## src/rtl/mips_mem_arbiter.sv

```systemverilog
// Arbiter sharing one single-port synchronous memory between MIPS instruction fetch and load/store.
// Data side has priority; a starvation counter forces a fetch grant after STARVE_MAX data wins.
module mips_mem_arbiter #(
    parameter int ADDR_W     = 32,
    parameter int DATA_W     = 32,
    parameter int STARVE_MAX = 4
) (
    input  logic              clk,
    input  logic              rst,
    input  logic              if_req_valid,
    input  logic [ADDR_W-1:0] if_req_addr,
    output logic              if_req_ready,
    output logic              if_rsp_valid,
    output logic [DATA_W-1:0] if_rsp_rdata,
    input  logic              d_req_valid,
    input  logic              d_req_we,
    input  logic [ADDR_W-1:0] d_req_addr,
    input  logic [DATA_W-1:0] d_req_wdata,
    output logic              d_req_ready,
    output logic              d_rsp_valid,
    output logic [DATA_W-1:0] d_rsp_rdata,
    output logic              mem_en,
    output logic              mem_we,
    output logic [ADDR_W-1:0] mem_addr,
    output logic [DATA_W-1:0] mem_wdata,
    input  logic [DATA_W-1:0] mem_rdata
);

    typedef enum logic {IDLE = 1'b0, RESP = 1'b1} state_t;

    localparam logic [3:0] STARVE_LIM = 4'(STARVE_MAX);

    state_t      state;
    state_t      state_next;
    logic [3:0]  starve_cnt;
    logic [3:0]  starve_next;
    logic        rsp_owner_d;
    logic        rsp_is_wr;
    logic        grant_if;
    logic        grant_d;

    // Grant selection: data wins unless fetch has waited through STARVE_MAX data grants.
    always_comb begin
        grant_if = 1'b0;
        grant_d  = 1'b0;
        if (rst) begin
            grant_if = 1'b0;
            grant_d  = 1'b0;
        end else if (if_req_valid && d_req_valid) begin
            if (starve_cnt == STARVE_LIM) begin
                grant_if = 1'b1;
            end else begin
                grant_d = 1'b1;
            end
        end else if (if_req_valid) begin
            grant_if = 1'b1;
        end else if (d_req_valid) begin
            grant_d = 1'b1;
        end else begin
            grant_if = 1'b0;
            grant_d  = 1'b0;
        end
    end

    // Memory drive from the winning port in the grant cycle.
    always_comb begin
        if_req_ready = grant_if;
        d_req_ready  = grant_d;
        mem_en       = grant_if | grant_d;
        mem_we       = 1'b0;
        mem_addr     = {ADDR_W{1'b0}};
        mem_wdata    = {DATA_W{1'b0}};
        if (grant_d) begin
            mem_we    = d_req_we;
            mem_addr  = d_req_addr;
            mem_wdata = d_req_wdata;
        end else if (grant_if) begin
            mem_addr  = if_req_addr;
        end else begin
            mem_we    = 1'b0;
        end
    end

    // Starvation count and next-state logic.
    always_comb begin
        starve_next = 4'd0;
        state_next  = IDLE;
        if (grant_d && if_req_valid) begin
            starve_next = (starve_cnt == STARVE_LIM) ? STARVE_LIM : starve_cnt + 4'd1;
        end else begin
            starve_next = 4'd0;
        end
        case (state)
            IDLE:    state_next = (grant_if || grant_d) ? RESP : IDLE;
            RESP:    state_next = (grant_if || grant_d) ? RESP : IDLE;
            default: state_next = IDLE;
        endcase
    end

    // State, starvation counter and response bookkeeping registers.
    always_ff @(posedge clk) begin
        if (rst) begin
            state       <= IDLE;
            starve_cnt  <= 4'd0;
            rsp_owner_d <= 1'b0;
            rsp_is_wr   <= 1'b0;
        end else begin
            state      <= state_next;
            starve_cnt <= starve_next;
            if (grant_if || grant_d) begin
                rsp_owner_d <= grant_d;
                rsp_is_wr   <= grant_d & d_req_we;
            end else begin
                rsp_owner_d <= rsp_owner_d;
                rsp_is_wr   <= rsp_is_wr;
            end
        end
    end

    // Response steering; gated by rst so an in-flight response is dropped on reset.
    always_comb begin
        if_rsp_valid = 1'b0;
        if_rsp_rdata = {DATA_W{1'b0}};
        d_rsp_valid  = 1'b0;
        d_rsp_rdata  = {DATA_W{1'b0}};
        if (!rst && state == RESP) begin
            if (rsp_owner_d) begin
                d_rsp_valid = 1'b1;
                d_rsp_rdata = rsp_is_wr ? {DATA_W{1'b0}} : mem_rdata;
            end else begin
                if_rsp_valid = 1'b1;
                if_rsp_rdata = mem_rdata;
            end
        end else begin
            if_rsp_valid = 1'b0;
            d_rsp_valid  = 1'b0;
        end
    end

endmodule

```

## config.mk

```make
export PLATFORM = ihp-sg13g2
export DESIGN_NAME = mips_mem_arbiter
export DESIGN_NICKNAME = d
export VERILOG_FILES = /design/src/rtl/mips_mem_arbiter.sv
export SDC_FILE = /design/constraint.sdc
export NUM_CORES = 1
export LEC_CHECK = 0
export BUFFER_PORTS_ARGS = -buffer_cell sg13g2_buf_4
export CORE_MARGIN = 22
export CORE_UTILIZATION = 25
export CTS_CLUSTER_SIZE = 8
export DETAILED_ROUTE_END_ITERATION = 10
export HOLD_SLACK_MARGIN = 0.02
export PLACE_DENSITY = 0.68
export SYNTH_ARGS = -nofsm -noshare
export SYNTH_HDL_FRONTEND = slang
export SYNTH_SLANG_ARGS = --single-unit
```

## constraint.sdc

```tcl
create_clock -name clk -period 1.5 [get_ports clk]
set_clock_uncertainty 0.05 [all_clocks]
set_input_delay 0.15 -clock clk [delete_from_list [all_inputs] [get_ports clk]]
set_output_delay 0.15 -clock clk [all_outputs]
set_load 0.02 [all_outputs]
```

# Yosys cells after proc, flatten, opt, wreduce, memory -nomap -nowiden
# Cells that the tools add are included.
dict set report word_totals {
  elab_cells 41
  mem_bits_rw 0
  out_inout_bits 134
  reg_bits 7
  input_bits 133
  latchBits 0
  memories 0
  mem_bits_ro 0
}
dict set report classes {
  n_lt_le_gt_ge 0
  div_mod_pow 0
  addsub 1
  multipliers 0
  bitwise_logic 3
  shifts 0
  n_reduce_logical 7
  eq_ne 1
  mux 24
}
# cell n
set op_table {}
lappend op_table {{32-bit 2-to-1 mux} 8}
lappend op_table {{1-bit 2-to-1 mux} 15}
lappend op_table {{4-bit by 1-bit adder with 4-bit output, second input constant} 1}
lappend op_table {{4-bit by 3-bit equality test with 1-bit output, second input constant} 1}
lappend op_table {{1-bit logical AND} 3}
lappend op_table {{3-bit 2-to-1 mux} 1}
lappend op_table {{3-bit OR reduction} 1}
lappend op_table {{2-bit OR reduction} 1}
lappend op_table {{1-bit AND} 1}
lappend op_table {{1-bit zero test} 1}
lappend op_table {{1-bit logical OR} 1}
lappend op_table {{1-bit NOT} 1}
lappend op_table {{1-bit bitwise OR} 1}

# Logic depth before layout (Yosys ltp)
# Gate-level depths: netlist of the first run.
dict set report depth {
  word_depth 7
  mapped_depth 7
  ltp_nobuf 4
}

# Least setup slack after synthesis of the first run
# Ideal clock, no wire load.
dict set report synth_path {
  kind {flip-flop to output port}
  startpoint {register starve_cnt[1]}
  endpoint {output port mem_addr[10]}
  arrival_ps 887
  t_required_ps 1300
  path_buffers 2
  path_stages_with_launch 7
  slack_ps 413
  path_cell_list {dfrbpq_1 or2_1 o21ai_1 buf_2 buf_8 nand3_1 a21oi_1}
}
dict set report synth_between {
  elab_chain_cells 6
  word_cells_on_any_way 9
  cone_classes {1 x eq/ne; 8 x mux}
}
# element line_no
set synth_rtl {}
lappend synth_rtl {{start: declaration} 35} ;# logic [3:0] starve_cnt;
lappend synth_rtl {{start signal: assignment} 109} ;# starve_cnt <= starve_next;
lappend synth_rtl {{4-bit by 3-bit equality test with 1-bit output *} 50} ;# if (starve_cnt == STARVE_LIM) begin
lappend synth_rtl {{1-bit 2-to-1 mux} 50}
lappend synth_rtl {{1-bit 2-to-1 mux} 49} ;# end else if (if_req_valid && d_req_valid) begin
lappend synth_rtl {{1-bit 2-to-1 mux} 46} ;# if (rst) begin
lappend synth_rtl {{32-bit 2-to-1 mux} 77} ;# end else if (grant_if) begin
lappend synth_rtl {{32-bit 2-to-1 mux *} 73} ;# if (grant_d) begin
lappend synth_rtl {{end: declaration} 24} ;# output logic [ADDR_W-1:0] mem_addr,
# Every way passes the cells marked *; elsewhere a longest branch is shown, timed or not.

# Worst setup path in the final report of the first run
dict set report layout_path {
  startpoint {register starve_cnt[1]}
  endpoint {output port mem_addr[29]}
}
# The elaborated chain is that of the path after synthesis.

==> results of run 1 <==
## cells in the mapped netlist (all sizes together)
cell type,instances
buf,31
nor2,7
xor2,1
nand3,67
inv,2
o21ai,2
tiehi,1
a22oi,1
and3,2
xnor2,1
nor3,1
nand2,1
and2,99
nand4,1
nand2b,1
or2,1
dfrbpq,7
a21oi,35
nor2b,3
## worst max path at each step
| stage | endpoint | slack [ns] | cells after the start | startpoint |
|---|---|---|---|---|
| 4_1_cts | mem_addr[8] | 0.04 | 7 | starve_cnt[1] |
| 3_5_place_dp | mem_addr[26] | 0.17 | 8 | starve_cnt[1] |
| 6_report | mem_addr[29] | 0.08 | 7 | starve_cnt[1] |
| 3_3_place_gp | mem_addr[23] | 0.23 | 8 | starve_cnt[1] |
| 2_1_floorplan | mem_addr[10] | 0.41 | 6 | starve_cnt[1] |
| 5_1_grt | mem_addr[29] | -0.02 | 7 | starve_cnt[1] |
## stage by stage
stage	hold WS (ns)	TNS, ns	area (um^2)	util	instances
after floorplan	0.214	0	2840	-	270
after global placement	0.245	0	6640	0.616	551
after detailed placement	0.253	0	6640	0.616	551
after CTS	0.106	0	6690	0.621	555
after global routing	0.113	-0.0680	6700	0.622	555
final	0.109	0	6700	0.622	555
## worst register-to-register path: stages, from the launching register on
cell and delay [ns]:
dfrbpq_1 0.21, nor2_2 0.08, nand4_1 0.15, buf_2 0.14, buf_1 0.11, a22oi_1 0.09
nor2_1 0.04
## kinds of logic (layout without fill, tap and decap cells)
family / after synthesis / in the layout / synth area share
xor gates and xnor gates: 2 / 2 / 0.0104
other: 1 / 7 / 0.00259
DFF: 7 / 7 / 0.123
AOI/OAI and AO/OA: 38 / 38 / 0.124
buffers and inverters: 33 / 318 / 0.147
and+or+nand+nor: 183 / 183 / 0.594
## layout make-up
type / instances / share of cell area
Timing Repair Buffer: 312 / 0.628
Multi-Input combinational cell: 223 / 0.304
Sequential cell: 7 / 0.0512
Tie cell: 7 / 0.00758
Clock buffer: 3 / 0.00650
Inverter: 2 / 0.00162
Clock inverter: 1 / 0.000812
## state kept, by name, summed over array words and instances (netlist names)
register / cells
starve_cnt: 4
rsp_is_wr: 1
rsp_owner_d: 1
state: 1
## metal layers
metal | global-route usage | vias to the layer above | routed length (um)
Metal4 | 0 | 0 | 150
Metal3 | 0.152 | 29 | 7570
Metal5 | 0 | - | 0
Metal2 | 0.254 | 1278 | 9470
Metal1 | - | 1460 | -
## power by group
group	switching [mW]	internal (mW)	total, mW
clock	0.0391	0.0748	0.114
combinational	0.241	0.335	0.576
sequential	0.00248	0.258	0.261
total	0.282	0.668	0.951
## repair_timing
item                                    4_1_cts  5_1_grt
setup buffers                                 0        0
endpoints found under the setup margin        3       20
resized for setup                             1        3
==> results.md, run 1 <==
* Cells after synthesis at 264
* Drt drc at 0
* Post-DR vias/cell at 4.99
* TritonCTS clock tree: done
* Slowest cell on crit path: dfrbpq_1
* Largest net degree at the start of global routing at 9
* Sequential-to-total area share from yosys stat at 0.123
* Core footprint at 10800 um^2
* Initial core utilization at 0.260
* Commonest non-fill, non-tap cell in the layout: buf_4
* Worst-case reg-to-reg path depth at 6
* FMAX at 0.704 GHz
* Filler Cell Count at 626
* Total iterations of the first detailed-routing run at 4
* Leak Pwr at 323 nW
* Initial antenna violation count at 0
* Pwr dens at 142 nW/um^2
* Crit share post-route at 0.947
* Hold Fails Final Rpt at 0
* DR WL/cell at 31.0 um
* Worst Tran Pin Value at 0.173 ns
* Required @ worst endpoint at 1.30 ns
* Post-synthesis area per instance at 10.6 um^2
* Yosys top cell area share at 0.321
* Mapped Area at 2800 um^2
* Port buffer count at 266
* Placement Rows at 27
* DR vias at 2767
* Initial DRC count at 107
* Pre-CTS WS at 0.173 ns
* Hold Path Sink: rsp_is_wr
* Final min period at 1.42 ns
* R2R Path End: rsp_owner_d
* Post-synth cell types at 24
* Root buffer cell: buf_4
* Storage cell area at 343 um^2
* Cells traversed along the worst timing path: or2_1, o21ai_1, buf_2, buf_1, nand3_1, a21oi_1, buf_4
* Status: finished clean
* Die width at 150 um
* Global route total overflow at 0
* CP peak stage delay at 0.21 ns
* Family with the most delay on the worst path: buffers and inverters
* Post-layout worst setup margin at 0.0792 ns
* Synth area leaders: and2_1 (32%), nand3_1 (22%), dfrbpq_1 (12%), a21oi_1 (11%), buf_8 (7.6%)
* Multi-input logic area at 2040 um^2
* #FFs+latches synth at 7
* IO Count at 267
* Worst hold start: rst
* Die footprint at 22400 um^2
* Worst-path maximum fanout at 7
* Hpwl dp at 16.0 mm
* Antenna-violating nets left at 0
* Crit path kind: flop to output port
* Reg2reg setup slack at 0.50 ns
* Crit. End Element: output port
* Sinks on Clock Net at 7
* ANT cells at 0
* Tot Pwr at 951 uW
* RR Startpoint: starve_cnt[1]
* Most frequent cells in the layout: buf_4 (270), and2_1 (99), nand3_1 (67)
* Die height at 150 um
* Final setup viols at 0
* Max-fanout violation count at 0
* RePlAce Congestion at 0.647
* Slew HR at 0.931
* Unrepaired setup endpoints after global routing: yes
* CP arrival at 1.22 ns
* CTS H-Tree Depth at 1
* Ys Warns at 1
* WL final at 17.2 mm
* Worst skew pair latency at 0.16 ns
* Hold WC Path Type: input port to flop
* Hold Crit Depth at 2
* Startpoint Class: flop
* Area grow syn2layout at 140%
* Max VDD drop at 0.00293 V
* First-pass GRT wire length at 23.4 mm
* GRT Total Usage at 0.0985
* Longest Clk Path Bufs at 2
* Slew Viols, Final at 0
* Hold-fix buffers, CTS at 0
* Inserted Clock Buffers at 3
* Vias in the first global route at 2782
* Max_cap viols at 0
* Nets at 689
* Share of cells above drive strength 1 at 0.499
* WP buf/inv at 3
* # Taps at 0
* Clock slew seen by the registers of the worst setup and hold paths at 0.03 ns
* Cell taking the most area after synthesis: and2_1
(Power assumes the default switching activity.)
==> run 2, diff against run 1 <==
--- a/config.mk
+++ b/config.mk
@@ -7,11 +7,11 @@
 export LEC_CHECK = 0
 export BUFFER_PORTS_ARGS = -buffer_cell sg13g2_buf_4
 export CORE_MARGIN = 22
-export CORE_UTILIZATION = 25
+export CORE_UTILIZATION = 36
 export CTS_CLUSTER_SIZE = 8
 export DETAILED_ROUTE_END_ITERATION = 10
 export HOLD_SLACK_MARGIN = 0.02
-export PLACE_DENSITY = 0.68
+export PLACE_DENSITY = 0.93
 export SYNTH_ARGS = -nofsm -noshare
 export SYNTH_HDL_FRONTEND = slang
 export SYNTH_SLANG_ARGS = --single-unit
==> run 2 against run 1 <==
Global-route usage is 2.8 points higher. Combinational power is 1% higher. Total power is 1.4% higher. Register-to-register slack hardly changed. Cell count is 0.18% higher. Fmax is 2.1% lower. Largest power group unchanged.
==> results.md, run 2 (synthesized netlist as in run 1, its figures left out) <==
* Hold-fix buffers, CTS at 0 (unchanged)
* Commonest non-fill, non-tap cell in the layout: buf_4
* FMAX at 0.689 GHz (-2.1%)
* Share of cells above drive strength 1 at 0.502 (+0.00270)
* Slowest cell on crit path: dfrbpq_1
* Most frequent cells in the layout: buf_4 (271), and2_1 (99), nand3_1 (67)
* Sinks on Clock Net at 7 (unchanged)
* Global route total overflow at 0 (unchanged)
* Placement Rows at 23 (-15%)
* Post-DR vias/cell at 5.14 (+3.0%)
* Total iterations of the first detailed-routing run at 4 (unchanged)
* Largest net degree at the start of global routing at 9 (unchanged)
* Initial DRC count at 186 (+74%)
* DR WL/cell at 30.1 um (-2.9%)
* Die height at 132 um (-12%)
* Worst-path maximum fanout at 8 (+1)
* Pre-CTS WS at 0.207 ns (+0.0335 ns)
* Max-fanout violation count at 0 (unchanged)
* Hold Worst Slack at 0.140 ns (+0.0314 ns)
* Post-layout worst setup margin at 0.0487 ns (-0.0305 ns)
* Crit path kind: flop to output port
* Root buffer cell: buf_4
* Hold WC Path Type: input port to flop
* Longest Clk Path Bufs at 2 (unchanged)
* CP arrival at 1.25 ns (+0.03 ns)
* Nets at 690 (+0.15%)
* Vias in the first global route at 2754 (-1.0%)
* Core footprint at 7640 um^2 (-29%)
* RePlAce Congestion at 0.676 (+4.5%)
* Die width at 132 um (-12%)
* Required @ worst endpoint at 1.30 ns (about the same)
* ANT cells at 0 (unchanged)
* First-pass GRT wire length at 23.6 mm (+1.1%)
* # Taps at 0 (unchanged)
* Fin cells at 556 (+0.18%)
* Placement Cell Area at 6650 um^2 (+0.14%)
* Hold Fails Final Rpt at 0 (unchanged)
* Max_cap viols at 0 (unchanged)
* Worst Tran Pin Value at 0.172 ns (-0.00167 ns)
* Slew HR at 0.932 (about the same)
* Initial core utilization at 0.366 (+0.107)
* Filler Cell Count at 276 (-56%)
* CTS H-Tree Depth at 1 (unchanged)
* Final min period at 1.45 ns (+0.0305 ns)
* Crit share post-route at 0.968 (+0.0203)
* IO Count at 267 (unchanged)
* Area grow syn2layout at 140%
* Initial antenna violation count at 0 (unchanged)
* Antenna-violating nets left at 0 (unchanged)
* Startpoint Class: flop
* Max reg flops at 4 (unchanged)
* Inserted Clock Buffers at 3 (unchanged)
* Drt drc at 0 (unchanged)
* Largest reg by FF count: starve_cnt
* Worst skew pair latency at 0.16 ns (about the same)
* Post-route cell area at 6720 um^2 (+0.27%)
* Die footprint at 17500 um^2 (-22%)
* Pwr dens at 143 nW/um^2 (+1.1%)
* Setup_tns at 0 ns (unchanged)
* Unrepaired setup endpoints after global routing: yes
* Placed Instances at 552 (+0.18%)
* Final setup viols at 0 (unchanged)
* TritonCTS clock tree: done
* Leak Pwr at 149 nW (-54%)
* Status: finished clean
* CP peak stage delay at 0.23 ns (+0.02 ns)
* Crit. End Element: output port
* Hpwl dp at 15.5 mm (-2.9%)
* Cells traversed along the worst timing path: nor2_2, nand4_1, buf_1, buf_2, nand3_1, a21oi_1, buf_4
* Port buffer count at 266 (unchanged)
* Slew Viols, Final at 0 (unchanged)
* WL final at 16.7 mm (-2.7%)
* DR vias at 2856 (+3.2%)
* Clock slew seen by the registers of the worst setup and hold paths at 0.04 ns (about the same)
* Max VDD drop at 0.00274 V (-6.6%)
* GRT Total Usage at 0.126 (+0.0277)
-- run 2: changes by cell type in the layout (fill, tap and decap cells not counted), sizes merged --
cell,previous run,this run
buf,315,316
-- run 2: timing repair --
| item | in CTS | in global routing |
|---|---|---|
| endpoints found under the hold margin | 0 | 0 |
| gates resized for setup | 0 | 8 |
| setup buffers | 0 | 0 |
| endpoints found under the setup margin | 0 | 50 |
-- run 2: worst paths after layout --
kind	end	slack, ns	cells past startpoint	from
worst max-delay path	mem_addr[14]	0.05	7	starve_cnt[1]
worst min-delay path	rsp_is_wr	0.14	3	d_req_we
worst max register to register	rsp_owner_d	0.50	5	starve_cnt[1]
worst min register to register	rsp_is_wr	0.26	2	rsp_is_wr
-- run 2: where the power goes --
group	internal [mW]	switching, mW	total [mW]
logic	0.338	0.244	0.582
clock network	0.0750	0.0461	0.121
registers	0.258	0.00274	0.261
total	0.671	0.293	0.964
-- run 2: worst max-delay path: cells and delay by family, from the launching register on --
kind            cells  cell delay [ns]
flops               1             0.23
compound gates      1             0.14
simple gates        3             0.28
buf+inv             3             0.45
-- run 2: per-stage QoR --
step / total power, mW / utilization
finish: 0.964 / 0.880
global route: 1.01 / 0.880
CTS: 0.962 / 0.877
detailed placement: 0.841 / 0.871
global placement: 0.828 / 0.871
floorplan: 0.476 / -
-- run 2: final cells by class --
class / count / area, um^2 / share of cell area
sequential: 7 / 343 / 0.0510
clock buffer: 3 / 43.5 / 0.00648
inverter: 2 / 10.9 / 0.00162
tie: 7 / 50.8 / 0.00756
clock inverter: 1 / 5.44 / 0.000810
multi-input combinational: 223 / 2040 / 0.304
timing repair buffer: 313 / 4230 / 0.629
-- run 2: metal layers --
metal | share of wire | routed length (um) | vias to the layer above | GRT usage
Metal4 | 0.023 | 387 | 0 | 0.000536
Metal3 | 0.41 | 6800 | 75 | 0.179
Metal1 | - | - | 1466 | -
Metal2 | 0.57 | 9540 | 1315 | 0.347
Metal5 | 0 | 0 | - | 0
==> run 3, diff against run 2 <==
--- a/config.mk
+++ b/config.mk
@@ -11,6 +11,7 @@
 export CTS_CLUSTER_SIZE = 8
 export DETAILED_ROUTE_END_ITERATION = 10
 export HOLD_SLACK_MARGIN = 0.02
+export MAX_ROUTING_LAYER = Metal4
 export PLACE_DENSITY = 0.93
 export SYNTH_ARGS = -nofsm -noshare
 export SYNTH_HDL_FRONTEND = slang
==> run 3 against run 2 <==
Cell count stayed put. Critical endpoint unchanged. Non-clock buffer count stayed put. Sequential share of layout area stayed put. Largest cell class unchanged. Count of clock-buffer cells in the layout stayed put. Die area stayed put. Highest routed layer unchanged. Hold slack worse by 0.0011 ns. Utilization stayed put. Critical path depth stayed put. Global-route usage is 5.0 points higher. Worst setup slack worse by 0.0058 ns. Sequential power hardly changed.
==> results.md, run 3 (synthesized netlist as in run 1, its figures left out) <==
* Hpwl dp at 15.5 mm (unchanged)
* Vias in the first global route at 2805 (+1.9%)
* Clock slew seen by the registers of the worst setup and hold paths at 0.04 ns (about the same)
* Inserted Clock Buffers at 3 (unchanged)
* Sinks on Clock Net at 7 (unchanged)
* Worst-path maximum fanout at 8 (unchanged)
* Crit path kind: flop to output port
* Nets at 690 (unchanged)
* Max reg flops at 4 (unchanged)
* Initial core utilization at 0.366 (unchanged)
* Final min period at 1.46 ns (+0.00585 ns)
* Required @ worst endpoint at 1.30 ns (about the same)
* TritonCTS clock tree: done
* Hold WC Path Type: input port to flop
* Tot Pwr at 962 uW (-0.25%)
* Max-fanout violation count at 0 (unchanged)
* Levels on crit path at 7 (unchanged)
* Core footprint at 7640 um^2 (unchanged)
* Post-route cell area at 6720 um^2 (unchanged)
* Slew HR at 0.931 (about the same)
* DR WL/cell at 30.1 um (about the same)
* WL final at 16.7 mm (about the same)
* IO Count at 267 (unchanged)
* Slew Viols, Final at 0 (unchanged)
* Fin cells at 556 (unchanged)
* Most frequent cells in the layout: buf_4 (271), and2_1 (99), nand3_1 (67)
* Worst-case reg-to-reg path depth at 5 (unchanged)
* Placement Cell Area at 6650 um^2 (unchanged)
* Metal4 WL post-DR at 360 um (-7.0%)
* Max_cap viols at 0 (unchanged)
* Hold-fix buffers, CTS at 0 (unchanged)
* Die width at 132 um (unchanged)
* DR vias at 2859 (+0.11%)
* Port buffer count at 266 (unchanged)
* Hold Fails Final Rpt at 0 (unchanged)
* First-pass GRT wire length at 23.6 mm (-0.21%)
* Drt drc at 0 (unchanged)
* Startpoint Class: flop
* Worst skew pair latency at 0.16 ns (about the same)
* FMAX at 0.686 GHz (-0.40%)
* Crit share post-route at 0.971 (+0.00390)
* Crit. End Element: output port
* Commonest non-fill, non-tap cell in the layout: buf_4
* Post-CTS setup buffers at 0 (unchanged)
* GRT Total Usage at 0.176 (+0.0495)
* Unrepaired setup endpoints after global routing: yes
* Antenna-violating nets left at 0 (unchanged)
* Area grow syn2layout at 140% (unchanged)
* Post-CTS Resized at 0 (unchanged)
* Die footprint at 17500 um^2 (unchanged)
* Initial antenna violation count at 0 (unchanged)
* Family with the most delay on the worst path: buffers and inverters
* RePlAce Congestion at 0.858 (+27%)
* CP peak stage delay at 0.23 ns (about the same)
* Largest net degree at the start of global routing at 9 (unchanged)
* Pwr dens at 143 nW/um^2 (-0.25%)
* Metal2 WL at 9.58 mm (+0.41%)
* Metal3 wire length at 6.77 mm (-0.38%)
* Leak Pwr at 149 nW (unchanged)
* CP arrival at 1.26 ns (about the same)
* Die height at 132 um (unchanged)
* Post-DR vias/cell at 5.14 (+0.11%)
* Placed Instances at 552 (unchanged)
* Setup_tns at 0 ns (unchanged)
* Final setup viols at 0 (unchanged)
* Total iterations of the first detailed-routing run at 4 (unchanged)
* Cells traversed along the worst timing path: inv_1, nand4_1, buf_1, buf_2, nand3_1, a21oi_1, buf_4
* Slowest cell on crit path: dfrbpq_1
* Initial DRC count at 199 (+7.0%)
* Largest reg by FF count: starve_cnt
* Global route total overflow at 0 (unchanged)
* Worst Tran Pin Value at 0.173 ns (+0.000952 ns)
* Hold Crit Depth at 3 (unchanged)
* # Taps at 0 (unchanged)
* Max VDD drop at 0.00274 V (about the same)
* ANT cells at 0 (unchanged)
* Placement Rows at 23 (unchanged)
* CTS H-Tree Depth at 1 (unchanged)
* Longest Clk Path Bufs at 2 (unchanged)
* WP buf/inv at 4 (+1)
* Root buffer cell: buf_4
* Share of cells above drive strength 1 at 0.502 (unchanged)
* Status: finished clean
[run 3: cell counts in the layout (fill, tap and decap cells not counted)]
Identical to the previous run, type by type.
[run 3: per-layer routing]
| layer | up-vias | GRT usage | part of all wire |
|---|---|---|---|
| Metal2 | 1310 | 0.347 | 0.57 |
| Metal3 | 83 | 0.179 | 0.41 |
| Metal1 | 1466 | - | - |
| Metal4 | 0 | 0 | 0.022 |
| Metal5 | - | - | 0 |
[run 3: per-stage QoR]
step	hold slack [ns]	setup WS (ns)	util
3_3_place_gp	0.250	0.246	0.871
5_1_grt	0.153	-0.0521	0.880
2_1_floorplan	0.214	0.413	-
4_1_cts	0.142	0.0229	0.877
6_report	0.139	0.0428	0.880
3_5_place_dp	0.252	0.207	0.871
[run 3: final timing paths]
| check | startpoint | end | slack (ns) |
|---|---|---|---|
| max reg2reg | starve_cnt[1] | rsp_owner_d | 0.50 |
| max | starve_cnt[0] | mem_addr[14] | 0.04 |
| min | d_req_we | rsp_is_wr | 0.14 |
| min reg2reg | rsp_is_wr | rsp_is_wr | 0.26 |
[run 3: cell type report]
cell class                 instances  area (um^2)
inverter                           2         10.9
fill                             276          916
sequential                         7          343
tie                                7         50.8
multi-input combinational        223         2040
timing repair buffer             313         4230
clock inverter                     1         5.44
clock buffer                       3         43.5
[run 3: tightest hold or removal path: cells and delay by family]
family	cells	cell delay (ns)
AO/OA/AOI/OAI	1	0.05
buffers and inverters	1	0.06
AND/OR/NAND/NOR	1	0.05
[run 3: where the power goes]
group / switching, mW / internal, mW / total (mW)
Clock: 0.0446 / 0.0750 / 0.120
Combinational: 0.243 / 0.338 / 0.581
Sequential: 0.00280 / 0.258 / 0.261
